## config.mk

```make
export PLATFORM = ihp-sg13g2
export DESIGN_NAME = multicycle_control_fsm
export DESIGN_NICKNAME = d
export VERILOG_FILES = /design/src/rtl/multicycle_control_fsm_pkg.sv /design/src/rtl/multicycle_control_fsm_opcode_decode.sv /design/src/rtl/multicycle_control_fsm.sv
export SDC_FILE = /design/constraint.sdc
export NUM_CORES = 1
export LEC_CHECK = 0
export ABC_AREA = 1
export BUFFER_PORTS_ARGS = -buffer_cell sg13g2_buf_2
export CAP_MARGIN = 20
export CORE_MARGIN = 20
export CORE_UTILIZATION = 48
export DETAILED_ROUTE_END_ITERATION = 8
export PLACE_DENSITY = 0.76
export SLEW_MARGIN = 20
export SYNTH_ARGS = -nofsm -noshare
export SYNTH_HDL_FRONTEND = slang
export SYNTH_SLANG_ARGS = --single-unit
export TNS_END_PERCENT = 20
```

## constraint.sdc

```tcl
create_clock -name clk -period 1.4 [get_ports clk]
set_input_delay 0.07 -clock clk [delete_from_list [all_inputs] [get_ports clk]]
set_output_delay 0.07 -clock clk [all_outputs]
set_load 0.01 [all_outputs]
```

## src/rtl/multicycle_control_fsm_pkg.sv

```systemverilog
// Shared encodings for the multi-cycle RV32I control sequencer: states, opcodes,
// instruction classes, ALUOp and datapath mux-select codes.
package multicycle_control_fsm_pkg;

    typedef enum logic [3:0] {
        S_FETCH  = 4'd0,
        S_DECODE = 4'd1,
        S_MEMADR = 4'd2,
        S_MEMRD  = 4'd3,
        S_MEMWB  = 4'd4,
        S_MEMWR  = 4'd5,
        S_EXEC_R = 4'd6,
        S_EXEC_I = 4'd7,
        S_ALUWB  = 4'd8,
        S_BRANCH = 4'd9,
        S_JAL    = 4'd10,
        S_LUI    = 4'd11,
        S_TRAP   = 4'd12
    } state_t;

    typedef enum logic [2:0] {
        C_LOAD,
        C_STORE,
        C_RTYPE,
        C_ITYPE,
        C_BRANCH,
        C_JAL,
        C_LUI,
        C_ILLEGAL
    } instr_class_t;

    localparam logic [6:0] OP_LOAD   = 7'b0000011;
    localparam logic [6:0] OP_STORE  = 7'b0100011;
    localparam logic [6:0] OP_RTYPE  = 7'b0110011;
    localparam logic [6:0] OP_ITYPE  = 7'b0010011;
    localparam logic [6:0] OP_BRANCH = 7'b1100011;
    localparam logic [6:0] OP_JAL    = 7'b1101111;
    localparam logic [6:0] OP_LUI    = 7'b0110111;

    localparam logic [1:0] ALUOP_ADD    = 2'b00;
    localparam logic [1:0] ALUOP_BRANCH = 2'b01;
    localparam logic [1:0] ALUOP_RTYPE  = 2'b10;
    localparam logic [1:0] ALUOP_ITYPE  = 2'b11;

    localparam logic [1:0] SRC_A_PC    = 2'b00;
    localparam logic [1:0] SRC_A_OLDPC = 2'b01;
    localparam logic [1:0] SRC_A_RS1   = 2'b10;
    localparam logic [1:0] SRC_A_ZERO  = 2'b11;

    localparam logic [1:0] SRC_B_RS2  = 2'b00;
    localparam logic [1:0] SRC_B_IMM  = 2'b01;
    localparam logic [1:0] SRC_B_FOUR = 2'b10;

    localparam logic [1:0] RES_ALUOUT  = 2'b00;
    localparam logic [1:0] RES_MEMDATA = 2'b01;
    localparam logic [1:0] RES_ALU     = 2'b10;

    typedef struct packed {
        logic       mem_req;
        logic       mem_we;
        logic       iord;
        logic       ir_write;
        logic       pc_write;
        logic       reg_write;
        logic [1:0] alu_src_a;
        logic [1:0] alu_src_b;
        logic [1:0] result_src;
        logic [1:0] alu_op;
    } ctrl_t;

endpackage

```

## src/rtl/multicycle_control_fsm_opcode_decode.sv

```systemverilog
// Combinational opcode classifier feeding the control sequencer's DECODE dispatch.
module multicycle_control_fsm_opcode_decode
    import multicycle_control_fsm_pkg::*;
(
    input  logic [6:0]   opcode,
    output instr_class_t instr_class
);

    always_comb begin
        instr_class = C_ILLEGAL;
        case (opcode)
            OP_LOAD:   instr_class = C_LOAD;
            OP_STORE:  instr_class = C_STORE;
            OP_RTYPE:  instr_class = C_RTYPE;
            OP_ITYPE:  instr_class = C_ITYPE;
            OP_BRANCH: instr_class = C_BRANCH;
            OP_JAL:    instr_class = C_JAL;
            OP_LUI:    instr_class = C_LUI;
            default:   instr_class = C_ILLEGAL;
        endcase
    end

endmodule

```

## src/rtl/multicycle_control_fsm.sv

```systemverilog
// Main sequencer of the multi-cycle RV32I core with retired-instruction counter.
// Define CTRL_ILLEGAL_TRAP_EN to park unknown opcodes in a sticky TRAP state.
module multicycle_control_fsm
    import multicycle_control_fsm_pkg::*;
#(
    parameter int CNT_W = 32
) (
    input  logic             clk,
    input  logic             rst,
    input  logic [6:0]       opcode,
    input  logic             branch_taken,
    input  logic             mem_ready,
    output logic             mem_req,
    output logic             mem_we,
    output logic             iord,
    output logic             ir_write,
    output logic             pc_write,
    output logic             reg_write,
    output logic [1:0]       alu_src_a,
    output logic [1:0]       alu_src_b,
    output logic [1:0]       result_src,
    output logic [1:0]       ALUOp,
    output logic [3:0]       state_o,
    output logic [CNT_W-1:0] instret
`ifdef CTRL_ILLEGAL_TRAP_EN
    ,
    output logic             illegal_instr
`endif
);

    state_t       state;
    state_t       next_state;
    instr_class_t instr_class;
    ctrl_t        ctrl;
    ctrl_t        ctrl_out;
    logic         retire;

    multicycle_control_fsm_opcode_decode u_opcode_decode (
        .opcode      (opcode),
        .instr_class (instr_class)
    );

    always_ff @(posedge clk or posedge rst) begin
        if (rst) begin
            state <= S_FETCH;
        end else begin
            state <= next_state;
        end
    end

    always_comb begin
        next_state = state;
        ctrl       = '0;
        case (state)
            S_FETCH: begin
                ctrl.mem_req    = 1'b1;
                ctrl.alu_src_a  = SRC_A_PC;
                ctrl.alu_src_b  = SRC_B_FOUR;
                ctrl.alu_op     = ALUOP_ADD;
                ctrl.result_src = RES_ALU;
                if (mem_ready) begin
                    ctrl.ir_write = 1'b1;
                    ctrl.pc_write = 1'b1;
                    next_state    = S_DECODE;
                end
            end
            S_DECODE: begin
                // Precompute oldPC+imm so branch/jal targets sit in ALUOut
                ctrl.alu_src_a = SRC_A_OLDPC;
                ctrl.alu_src_b = SRC_B_IMM;
                ctrl.alu_op    = ALUOP_ADD;
                case (instr_class)
                    C_LOAD, C_STORE: next_state = S_MEMADR;
                    C_RTYPE:         next_state = S_EXEC_R;
                    C_ITYPE:         next_state = S_EXEC_I;
                    C_BRANCH:        next_state = S_BRANCH;
                    C_JAL:           next_state = S_JAL;
                    C_LUI:           next_state = S_LUI;
`ifdef CTRL_ILLEGAL_TRAP_EN
                    default:         next_state = S_TRAP;
`else
                    default:         next_state = S_FETCH;
`endif
                endcase
            end
            S_MEMADR: begin
                ctrl.alu_src_a = SRC_A_RS1;
                ctrl.alu_src_b = SRC_B_IMM;
                ctrl.alu_op    = ALUOP_ADD;
                next_state     = (instr_class == C_LOAD) ? S_MEMRD : S_MEMWR;
            end
            S_MEMRD: begin
                ctrl.mem_req = 1'b1;
                ctrl.iord    = 1'b1;
                if (mem_ready) next_state = S_MEMWB;
            end
            S_MEMWB: begin
                ctrl.reg_write  = 1'b1;
                ctrl.result_src = RES_MEMDATA;
                next_state      = S_FETCH;
            end
            S_MEMWR: begin
                ctrl.mem_req = 1'b1;
                ctrl.mem_we  = 1'b1;
                ctrl.iord    = 1'b1;
                if (mem_ready) next_state = S_FETCH;
            end
            S_EXEC_R: begin
                ctrl.alu_src_a = SRC_A_RS1;
                ctrl.alu_src_b = SRC_B_RS2;
                ctrl.alu_op    = ALUOP_RTYPE;
                next_state     = S_ALUWB;
            end
            S_EXEC_I: begin
                ctrl.alu_src_a = SRC_A_RS1;
                ctrl.alu_src_b = SRC_B_IMM;
                ctrl.alu_op    = ALUOP_ITYPE;
                next_state     = S_ALUWB;
            end
            S_ALUWB: begin
                ctrl.reg_write  = 1'b1;
                ctrl.result_src = RES_ALUOUT;
                next_state      = S_FETCH;
            end
            S_BRANCH: begin
                ctrl.alu_src_a  = SRC_A_RS1;
                ctrl.alu_src_b  = SRC_B_RS2;
                ctrl.alu_op     = ALUOP_BRANCH;
                ctrl.result_src = RES_ALUOUT;
                ctrl.pc_write   = branch_taken;
                next_state      = S_FETCH;
            end
            S_JAL: begin
                // PC takes the DECODE target while the ALU forms oldPC+4 for rd
                ctrl.alu_src_a  = SRC_A_OLDPC;
                ctrl.alu_src_b  = SRC_B_FOUR;
                ctrl.alu_op     = ALUOP_ADD;
                ctrl.result_src = RES_ALUOUT;
                ctrl.pc_write   = 1'b1;
                next_state      = S_ALUWB;
            end
            S_LUI: begin
                ctrl.alu_src_a = SRC_A_ZERO;
                ctrl.alu_src_b = SRC_B_IMM;
                ctrl.alu_op    = ALUOP_ADD;
                next_state     = S_ALUWB;
            end
`ifdef CTRL_ILLEGAL_TRAP_EN
            S_TRAP: begin
                next_state = S_TRAP;
            end
`endif
            default: begin
                next_state = S_FETCH;
            end
        endcase
    end

    assign retire = (next_state == S_FETCH) && (state != S_FETCH);

    always_ff @(posedge clk or posedge rst) begin
        if (rst) begin
            instret <= '0;
        end else if (retire) begin
            instret <= instret + 1'b1;
        end
    end

`ifdef CTRL_ILLEGAL_TRAP_EN
    always_ff @(posedge clk or posedge rst) begin
        if (rst) begin
            illegal_instr <= 1'b0;
        end else if (next_state == S_TRAP) begin
            illegal_instr <= 1'b1;
        end
    end
`endif

    // Reset forces FETCH, whose controls would otherwise request memory
    assign ctrl_out   = rst ? '0 : ctrl;
    assign mem_req    = ctrl_out.mem_req;
    assign mem_we     = ctrl_out.mem_we;
    assign iord       = ctrl_out.iord;
    assign ir_write   = ctrl_out.ir_write;
    assign pc_write   = ctrl_out.pc_write;
    assign reg_write  = ctrl_out.reg_write;
    assign alu_src_a  = ctrl_out.alu_src_a;
    assign alu_src_b  = ctrl_out.alu_src_b;
    assign result_src = ctrl_out.result_src;
    assign ALUOp      = ctrl_out.alu_op;
    assign state_o    = state;

endmodule

```

==> results.cfg, run 1 <==
[status]
status = finished with violations
violations = negative setup slack

[synthesis]
postSynthAreaPerCell_um2 = 15.0
ys.warnings.count = 1
syn_area_um2 = 3560
synthSimpleGateAreaFrac_pct = 30.3
seq_area_frac_synth_pct = 49.5
synth_compound_area_share_pct = 5.15
synth_mux_area_share_pct = 0
synth_comb_area_leader = simple AND/OR/NAND/NOR gates
netlist_instances = 238
synth_xor_area_share_pct = 8.97
syn_nets = 249
synth_cell_types = 25
ys_ff_latch = 36

[hold_path]
hp-class = input pin to register
worstHoldPathCells = 3

[sta]
fmax_ghz = 0.705
drv_fanout = 0
slew_headroom_pct = 91.6
setup_violations = 1
timing.final.crit_share_pct = 101
setup_ws_ns = -0.0176
skew_ns = 0.00426
fin_hold_ws_ns = 0.149
maxSlewViolCount = 0
layout_min_cycle_time_ns = 1.42
timing_hold_violations_final = 0
tightestPinTransition_ns = 0.211
rsz0062_at_grt = yes

[layout]
layout_common_cells = buf_2, dfrbpq_1, inv_1, buf_1, nand2_1
final_common_cell = buf_2
nNetsFinal = 353
areaGrowthSynthToFinish_pct = 28.5
drive_gt1_share_pct = 32.3
fillerInstances = 373
diodes = 0
final_area_um2 = 4570

[worst_setup_path]
slowest_stage = dfrbpq_2
critPathMostFrequentCell = nand2_1
reg2reg_depth = 13
path_cells = nor2_2 > buf_2 > nand2_2 > o21ai_1 > nor2_1 > nand3_1 > nor2_2 > nand3_1 > buf_8 > nor3_2 > nand2_1 > nand2_1 > nand2_1
max_stage_delay_ns = 0.21
cp_data_required_time_ns = 1.50
r2r_slack_ns = -0.02
path_max_fanout = 6
cp-end-kind = register
arrival_ns = 1.52
cp-start-kind = register
path_class = register to register

[detailed_routing]
routed_wl_um = 6710
via_count = 1784
wl_metal4_um = 129
ant_nets = 0
avgRoutedWirePerCell_um = 19.5
wl_metal3_um = 2840
drc = 0
firstDrtPassIters = 4
avgViaCountPerCell = 5.19
drt-initial-drc-count = 49
wl_metal2_um = 3740
highest_layer = Metal4

[cts]
htreeDepth = 3
cts.clk_slew.worst_paths_ns = 0.04
clockBufferDepth = 2
cts_tree = built
numCtsBuffers = 9
insertion_delay_ns = 0.22
ctsHoldBuffers = 0
cts.sinks = 36
root_buffer = buf_4

[grt]
antenna_found_initial = 0
grt_pass1_vias = 1816
grt_pass1_wl_um = 10600
grt_max_degree = 9
grt_usage_pct = 5.86
overflow = 0

[power_and_ir_drop]
finalPower_mw = 2.35
intPower_mw = 1.89
power_frac_seq_pct = 64.4
p_leak_nw = 184
peakVddDrop_uv = 3100
p_comb_share_pct = 15.9
power.clock.fraction_pct = 19.7
p_sw_share_pct = 19.6
p_sw_mw = 0.460
cellPowerDensity_nw_per_um2 = 515

[floorplan]
die_x_um = 126
design.core.area_um2 = 7150
initial_utilization_pct = 49.8
num_tap_cells = 0
num_rows = 22
die_y_um = 126
dieArea_um2 = 15900
io_pins = 61

[placed_design]
placed_cell_area_um2 = 4310
finalWeightedCongestion = 0.531
port_buffers = 60
dp_hpwl_um = 5500

[job]
max_cap_violations = 0
## sequential cells by signal, indices dropped and copies added, names as in the netlist
name / cells
instret: 32
state_o: 4
## worst max-delay path: cells and delay by family (launching register included)
kind | cells | cell delay (ns)
compound gates | 1 | 0.07
buf+inv | 2 | 0.20
flops | 1 | 0.21
simple gates | 10 | 0.83
## cell usage after synthesis, drive strengths merged
cell	count	area [µm²]
and4	1	14.5
nand3	26	236
nor3	8	87.1
a21oi	14	127
dfrbpq	36	1760
nor2b	10	102
inv	35	209
a22oi	1	10.8
xor2	7	102
xnor2	15	218
and2	1	9.07
buf	1	7.26
nor2	34	272
nand4	5	54.4
nand2b	2	18.1
nor4	1	10.9
o21ai	5	45.4
and3	1	12.7
nand2	35	261
## per-stage QoR
step           instances  setup TNS, ns  setup slack [ns]  util (%)
3_5_place_dp         324         -0.100           -0.0466      60.3
5_1_grt              344          -1.03            -0.122      64.0
3_3_place_gp         324              0            0.0136      60.3
6_report             344        -0.0176           -0.0176      64.0
4_1_cts              337       -0.00248          -0.00248      62.6
2_1_floorplan        238              0            0.0259         -
## power groups by stage
stage	registers, mW	logic [mW]	clock network [mW]
2_1_floorplan	1.57	0.146	0
3_3_place_gp	1.53	0.357	0
3_5_place_dp	1.53	0.362	0
4_1_cts	1.52	0.366	0.480
5_1_grt	1.52	0.413	0.513
6_report	1.52	0.373	0.464
## logic make-up after synthesis
group | count (synthesis)
AOI/OAI and AO/OA | 20
DFF | 36
and+or+nand+nor | 124
xor gates and xnor gates | 22
buffers and inverters | 36
## timing repair
| action | in CTS | in global routing |
|---|---|---|
| cloned | 0 | 0 |
| gates resized for setup | 6 | 12 |
| pin swaps | 0 | 13 |
| endpoints found under the setup margin | 14 | 29 |
| setup buffers | 0 | 7 |
## metal layers
| layer | vias to the layer above | global-route usage, % |
|---|---|---|
| Metal5 | - | 0 |
| Metal2 | 743 | 15.4 |
| Metal4 | 0 | 0 |
| Metal3 | 35 | 8.91 |
| Metal1 | 1006 | - |
## cell type report
type,instances,area [µm²],area share (%)
multi-input cells,166,1630,35.6
clock buffers,9,131,2.86
inverters,35,210,4.60
clock inverters,4,21.8,0.476
repair buffers,94,813,17.8
flip-flops and latches,36,1770,38.7
## worst paths after layout
kind,startpoint,end
max,state_o[2]$_DFF_PP0_,instret[31]$_DFFE_PP0P_
min,opcode[5],state_o[0]$_DFF_PP0_
max reg2reg,state_o[2]$_DFF_PP0_,instret[31]$_DFFE_PP0P_
min reg2reg,instret[4]$_DFFE_PP0P_,instret[4]$_DFFE_PP0P_
max in group asynchronous,rst,instret[22]$_DFFE_PP0P_
min in group asynchronous,rst,state_o[3]$_DFF_PP0_
Note: power is estimated with default switching activity, not from simulation.
==> run 2: changes to the inputs <==
--- a/config.mk
+++ b/config.mk
@@ -12,8 +12,9 @@
 export CORE_UTILIZATION = 48
 export DETAILED_ROUTE_END_ITERATION = 8
 export PLACE_DENSITY = 0.76
+export SKIP_LAST_GASP = 1
 export SLEW_MARGIN = 20
 export SYNTH_ARGS = -nofsm -noshare
 export SYNTH_HDL_FRONTEND = slang
 export SYNTH_SLANG_ARGS = --single-unit
-export TNS_END_PERCENT = 20
+export TNS_END_PERCENT = 30
==> results.cfg, run 2 (synthesis gave the netlist of run 1 again) <==
[cts]
numCtsBuffers = 9
ctsHoldBuffers = 0
clockBufferDepth = 2
insertion_delay_ns = 0.22
cts.sinks = 36
htreeDepth = 3
root_buffer = buf_4
cts.clk_slew.worst_paths_ns = 0.04
cts_tree = built

[layout]
nNetsFinal = 357
largest_reg_flops = 32
regMostFlops = instret
areaGrowthSynthToFinish_pct = 29.3
fillerInstances = 376
multi_input_comb_area_um2 = 1630
fin_util_pct = 64.4
layout_common_cells = buf_2, buf_1, dfrbpq_1
final_common_cell = buf_2
diodes = 0
final_area_um2 = 4600
instances_no_fill = 348
seq_area_um2 = 1770
drive_gt1_share_pct = 31.6

[worst_setup_path]
cp-start-kind = register
startpoint = state_o[2]$_DFF_PP0_
r2r-start = state_o[2]$_DFF_PP0_
cp-end-kind = register
path_class = register to register
critPathCapture = instret[31]$_DFFE_PP0P_
path_cells = nor2_2 > buf_2 > nand2_2 > o21ai_1 > nor2_1 > nand3_1 > nor2_2 > nand3_1 > buf_8 > nor3_2 > nand2_1 > nand2_1 > nand2_1
slowest_stage = dfrbpq_2
reg2reg_depth = 13
r2r_slack_ns = -0.01
path_max_fanout = 6
cp_data_required_time_ns = 1.50
max_stage_delay_ns = 0.21
r2r_end = instret[31]$_DFFE_PP0P_
critPathMostFrequentCell = nand2_1
arrival_ns = 1.51

[power_and_ir_drop]
cellPowerDensity_nw_per_um2 = 512
p_leak_nw = 182
peakVddDrop_uv = 3440

[sta]
fmax_ghz = 0.709
timing_hold_violations_final = 0
setup_violations = 1
timing.final.crit_share_pct = 101
finalSetupTns_ns = -0.0104
rsz0062_at_grt = yes
setup_ws_ns = -0.0104
layout_min_cycle_time_ns = 1.41
tightestPinTransition_ns = 0.212
slew_headroom_pct = 91.6
skew_ns = 0.00482
fin_hold_ws_ns = 0.148
drv_fanout = 0
maxSlewViolCount = 0

[floorplan]
die_x_um = 126
io_pins = 61
initial_utilization_pct = 49.8
dieArea_um2 = 15900
die_y_um = 126
num_rows = 22
design.core.area_um2 = 7150
num_tap_cells = 0

[grt]
grt_pass1_wl_um = 10600
grt_usage_pct = 5.86
antenna_found_initial = 0
grt_pass1_vias = 1818
overflow = 0
grt_max_degree = 9

[detailed_routing]
avgViaCountPerCell = 5.17
ant_nets = 0
wl_metal3_um = 2890
routed_wl_um = 6780
avgRoutedWirePerCell_um = 19.5
wl_metal4_um = 92
via_count = 1800
drt-initial-drc-count = 48
wl_metal2_um = 3800
firstDrtPassIters = 4
drc = 0

[placed_design]
port_buffers = 60
dp_hpwl_um = 5500
finalWeightedCongestion = 0.531
place_inst = 324
placed_cell_area_um2 = 4310

[hold_path]
hp-class = input pin to register
holdCritStartpoint = opcode[5]

[status]
violations = negative setup slack
status = finished with violations

[job]
max_cap_violations = 0
## run 2: final cells by class
| cell class | count | share of cell area (%) |
|---|---|---|
| Sequential cell | 36 | 38.5 |
| Clock inverter | 4 | 0.473 |
| Multi-Input combinational cell | 166 | 35.4 |
| Inverter | 35 | 4.57 |
| Clock buffer | 9 | 2.84 |
| Timing Repair Buffer | 98 | 18.3 |
## run 2: worst min-delay path by stage
stage / endpoint / slack, ns / depth (start not counted)
2_1_floorplan: instret[13] / 0.24 / 0
3_3_place_gp: instret[19]$_DFFE_PP0P_ / 0.28 / 1
3_5_place_dp: instret[19]$_DFFE_PP0P_ / 0.29 / 1
4_1_cts: state_o[0]$_DFF_PP0_ / 0.14 / 3
5_1_grt: state_o[0]$_DFF_PP0_ / 0.14 / 3
6_report: state_o[0]$_DFF_PP0_ / 0.15 / 3
## run 2: metal layers
metal / vias to the layer above / GRT usage, % / share of wire, %
Metal1: 1016 / - / -
Metal2: 756 / 15.4 / 56
Metal3: 28 / 8.91 / 43
Metal4: 0 / 0 / 1.4
Metal5: - / 0 / 0
## run 2: repair_timing
item,4_1_cts,5_1_grt
gates resized for setup,6,12
setup endpoints to repair,14,27
setup buffers,2,9
pin swaps,4,13
## run 2: critical path, delay by kind of cell (launching register included)
family,cells,cell delay (ns)
AND/OR/NAND/NOR,10,0.83
flip-flops,1,0.21
AO/OA/AOI/OAI,1,0.07
buffers and inverters,2,0.20
## run 2: where the power goes
group	switching, mW	internal [mW]	total [mW]
sequential	0.0312	1.49	1.52
combinational	0.208	0.164	0.372
clock	0.223	0.243	0.466
total	0.462	1.89	2.36
## run 2: metrics by stage
stage	power [mW]	setup slack, ns
2_1_floorplan	1.72	0.0259
3_3_place_gp	1.89	0.0136
3_5_place_dp	1.90	-0.0466
4_1_cts	2.37	0.00475
5_1_grt	2.45	-0.109
6_report	2.36	-0.0104
==> run 3: changes to the inputs <==
--- a/config.mk
+++ b/config.mk
@@ -12,6 +12,7 @@
 export CORE_UTILIZATION = 48
 export DETAILED_ROUTE_END_ITERATION = 8
 export PLACE_DENSITY = 0.76
+export SKIP_CTS_REPAIR_TIMING = 1
 export SKIP_LAST_GASP = 1
 export SLEW_MARGIN = 20
 export SYNTH_ARGS = -nofsm -noshare
==> results.cfg, run 3 (synthesis gave the netlist of run 1 again) <==
[detailed_routing]
via_count = 1793
avgRoutedWirePerCell_um = 19.6
routed_wl_um = 6790
firstDrtPassIters = 4
ant_nets = 0
drt-initial-drc-count = 51
drc = 0
avgViaCountPerCell = 5.17

[grt]
overflow = 0
antenna_found_initial = 0
grt_max_degree = 9
grt_pass1_vias = 1816
grt_usage_pct = 5.86
grt_pass1_wl_um = 10600

[worst_setup_path]
r2r_end = instret[31]$_DFFE_PP0P_
path_max_fanout = 6
path_class = register to register
startpoint = state_o[2]$_DFF_PP0_
r2r-start = state_o[2]$_DFF_PP0_
critPathMostFrequentCell = nand2_1
critPathCapture = instret[31]$_DFFE_PP0P_
reg2reg_depth = 13
cp-start-kind = register
max_stage_delay_ns = 0.21
cp_data_required_time_ns = 1.50
path_buf_inv = 2
crit_family = simple AND/OR/NAND/NOR gates
cp-end-kind = register
path_cells = nor2_2 > buf_2 > nand2_2 > o21ai_1 > nor2_1 > nand3_1 > nor2_2 > nand3_1 > buf_8 > nor3_2 > nand2_1 > nand2_1 > nand2_1
cp.depth = 13
r2r_slack_ns = -0.02
slowest_stage = dfrbpq_2
arrival_ns = 1.52

[cts]
root_buffer = buf_4
insertion_delay_ns = 0.22
clockBufferDepth = 2
cts_tree = built
cts.clk_slew.worst_paths_ns = 0.04
htreeDepth = 3
cts.sinks = 36
numCtsBuffers = 9

[floorplan]
num_tap_cells = 0
design.core.area_um2 = 7150
initial_utilization_pct = 49.8
die_x_um = 126
num_rows = 22
dieArea_um2 = 15900
io_pins = 61
die_y_um = 126

[sta]
maxSlewViolCount = 0
slew_headroom_pct = 91.6
drv_fanout = 0
skew_ns = 0.00422
fmax_ghz = 0.705
rsz0062_at_grt = yes
finalSetupTns_ns = -0.0221
fin_hold_ws_ns = 0.148
setup_violations = 2
timing.final.crit_share_pct = 101
layout_min_cycle_time_ns = 1.42
timing_hold_violations_final = 0
setup_ws_ns = -0.0186
tightestPinTransition_ns = 0.212

[layout]
instances_no_fill = 347
layout_common_cells = buf_2, dfrbpq_1, buf_1
final_common_cell = buf_2
areaGrowthSynthToFinish_pct = 29.2
drive_gt1_share_pct = 32.0
nNetsFinal = 356
regMostFlops = instret
seq_area_um2 = 1770
diodes = 0
fillerInstances = 371
multi_input_comb_area_um2 = 1620
largest_reg_flops = 32

[power_and_ir_drop]
power_frac_seq_pct = 64.1
cellPowerDensity_nw_per_um2 = 514
p_sw_mw = 0.466
intPower_mw = 1.90
peakVddDrop_uv = 3040
p_sw_share_pct = 19.7
power.clock.fraction_pct = 19.7
finalPower_mw = 2.36
p_leak_nw = 183
p_comb_share_pct = 16.2

[job]
max_cap_violations = 0

[placed_design]
dp_hpwl_um = 5500
port_buffers = 60
finalWeightedCongestion = 0.531
place_inst = 324

[hold_path]
hp-class = input pin to register

[status]
violations = negative setup slack
status = finished with violations
-- run 3: final cells by class --
| type | instances | area share (%) |
|---|---|---|
| Multi-Input combinational cell | 166 | 35.3 |
| Timing Repair Buffer | 97 | 18.2 |
| Sequential cell | 36 | 38.5 |
| Clock buffer | 9 | 2.84 |
| Clock inverter | 4 | 0.474 |
| Inverter | 35 | 4.66 |
-- run 3: power groups by stage --
stage | clock network [mW] | logic (mW) | registers (mW)
floorplan | 0 | 0.146 | 1.57
finish | 0.465 | 0.383 | 1.52
global placement | 0 | 0.357 | 1.53
global route | 0.513 | 0.423 | 1.52
detailed placement | 0 | 0.362 | 1.53
CTS | 0.480 | 0.364 | 1.52
-- run 3: metrics by stage --
step / util (%) / worst slack, ns / cell area (µm²)
3_5_place_dp: 60.3 / -0.0466 / 4310
4_1_cts: 62.4 / -0.0626 / 4460
6_report: 64.3 / -0.0186 / 4600
5_1_grt: 64.3 / -0.122 / 4600
2_1_floorplan: - / 0.0259 / 3560
3_3_place_gp: 60.3 / 0.0136 / 4310
-- run 3: per-layer routing --
metal | GRT usage, % | vias to the layer above | wire (µm)
Metal1 | - | 1012 | -
Metal2 | 15.4 | 750 | 3820
Metal3 | 8.91 | 31 | 2870
Metal4 | 0 | 0 | 109
Metal5 | 0 | - | 0
-- run 3: worst register-to-register path, stage by stage (launching register included) --
cell      delay (ns)
dfrbpq_2        0.21
nor2_2          0.07
buf_2           0.09
nand2_2         0.04
o21ai_1         0.07
nor2_1          0.07
nand3_1         0.13
nor2_2          0.09
nand3_1         0.11
buf_8           0.11
nor3_2          0.15
nand2_1         0.09
nand2_1         0.04
nand2_1         0.04
-- run 3: worst min path at each step --
stage	startpoint	endpoint	slack, ns	depth (start not counted)
final	opcode[5]	state_o[0]$_DFF_PP0_	0.15	3
after global routing	opcode[5]	state_o[0]$_DFF_PP0_	0.14	3
after CTS	opcode[5]	state_o[0]$_DFF_PP0_	0.14	3
after detailed placement	instret[19]$_DFFE_PP0P_	instret[19]$_DFFE_PP0P_	0.29	1
after global placement	instret[19]$_DFFE_PP0P_	instret[19]$_DFFE_PP0P_	0.28	1
after floorplan	instret[13]$_DFFE_PP0P_	instret[13]	0.24	0
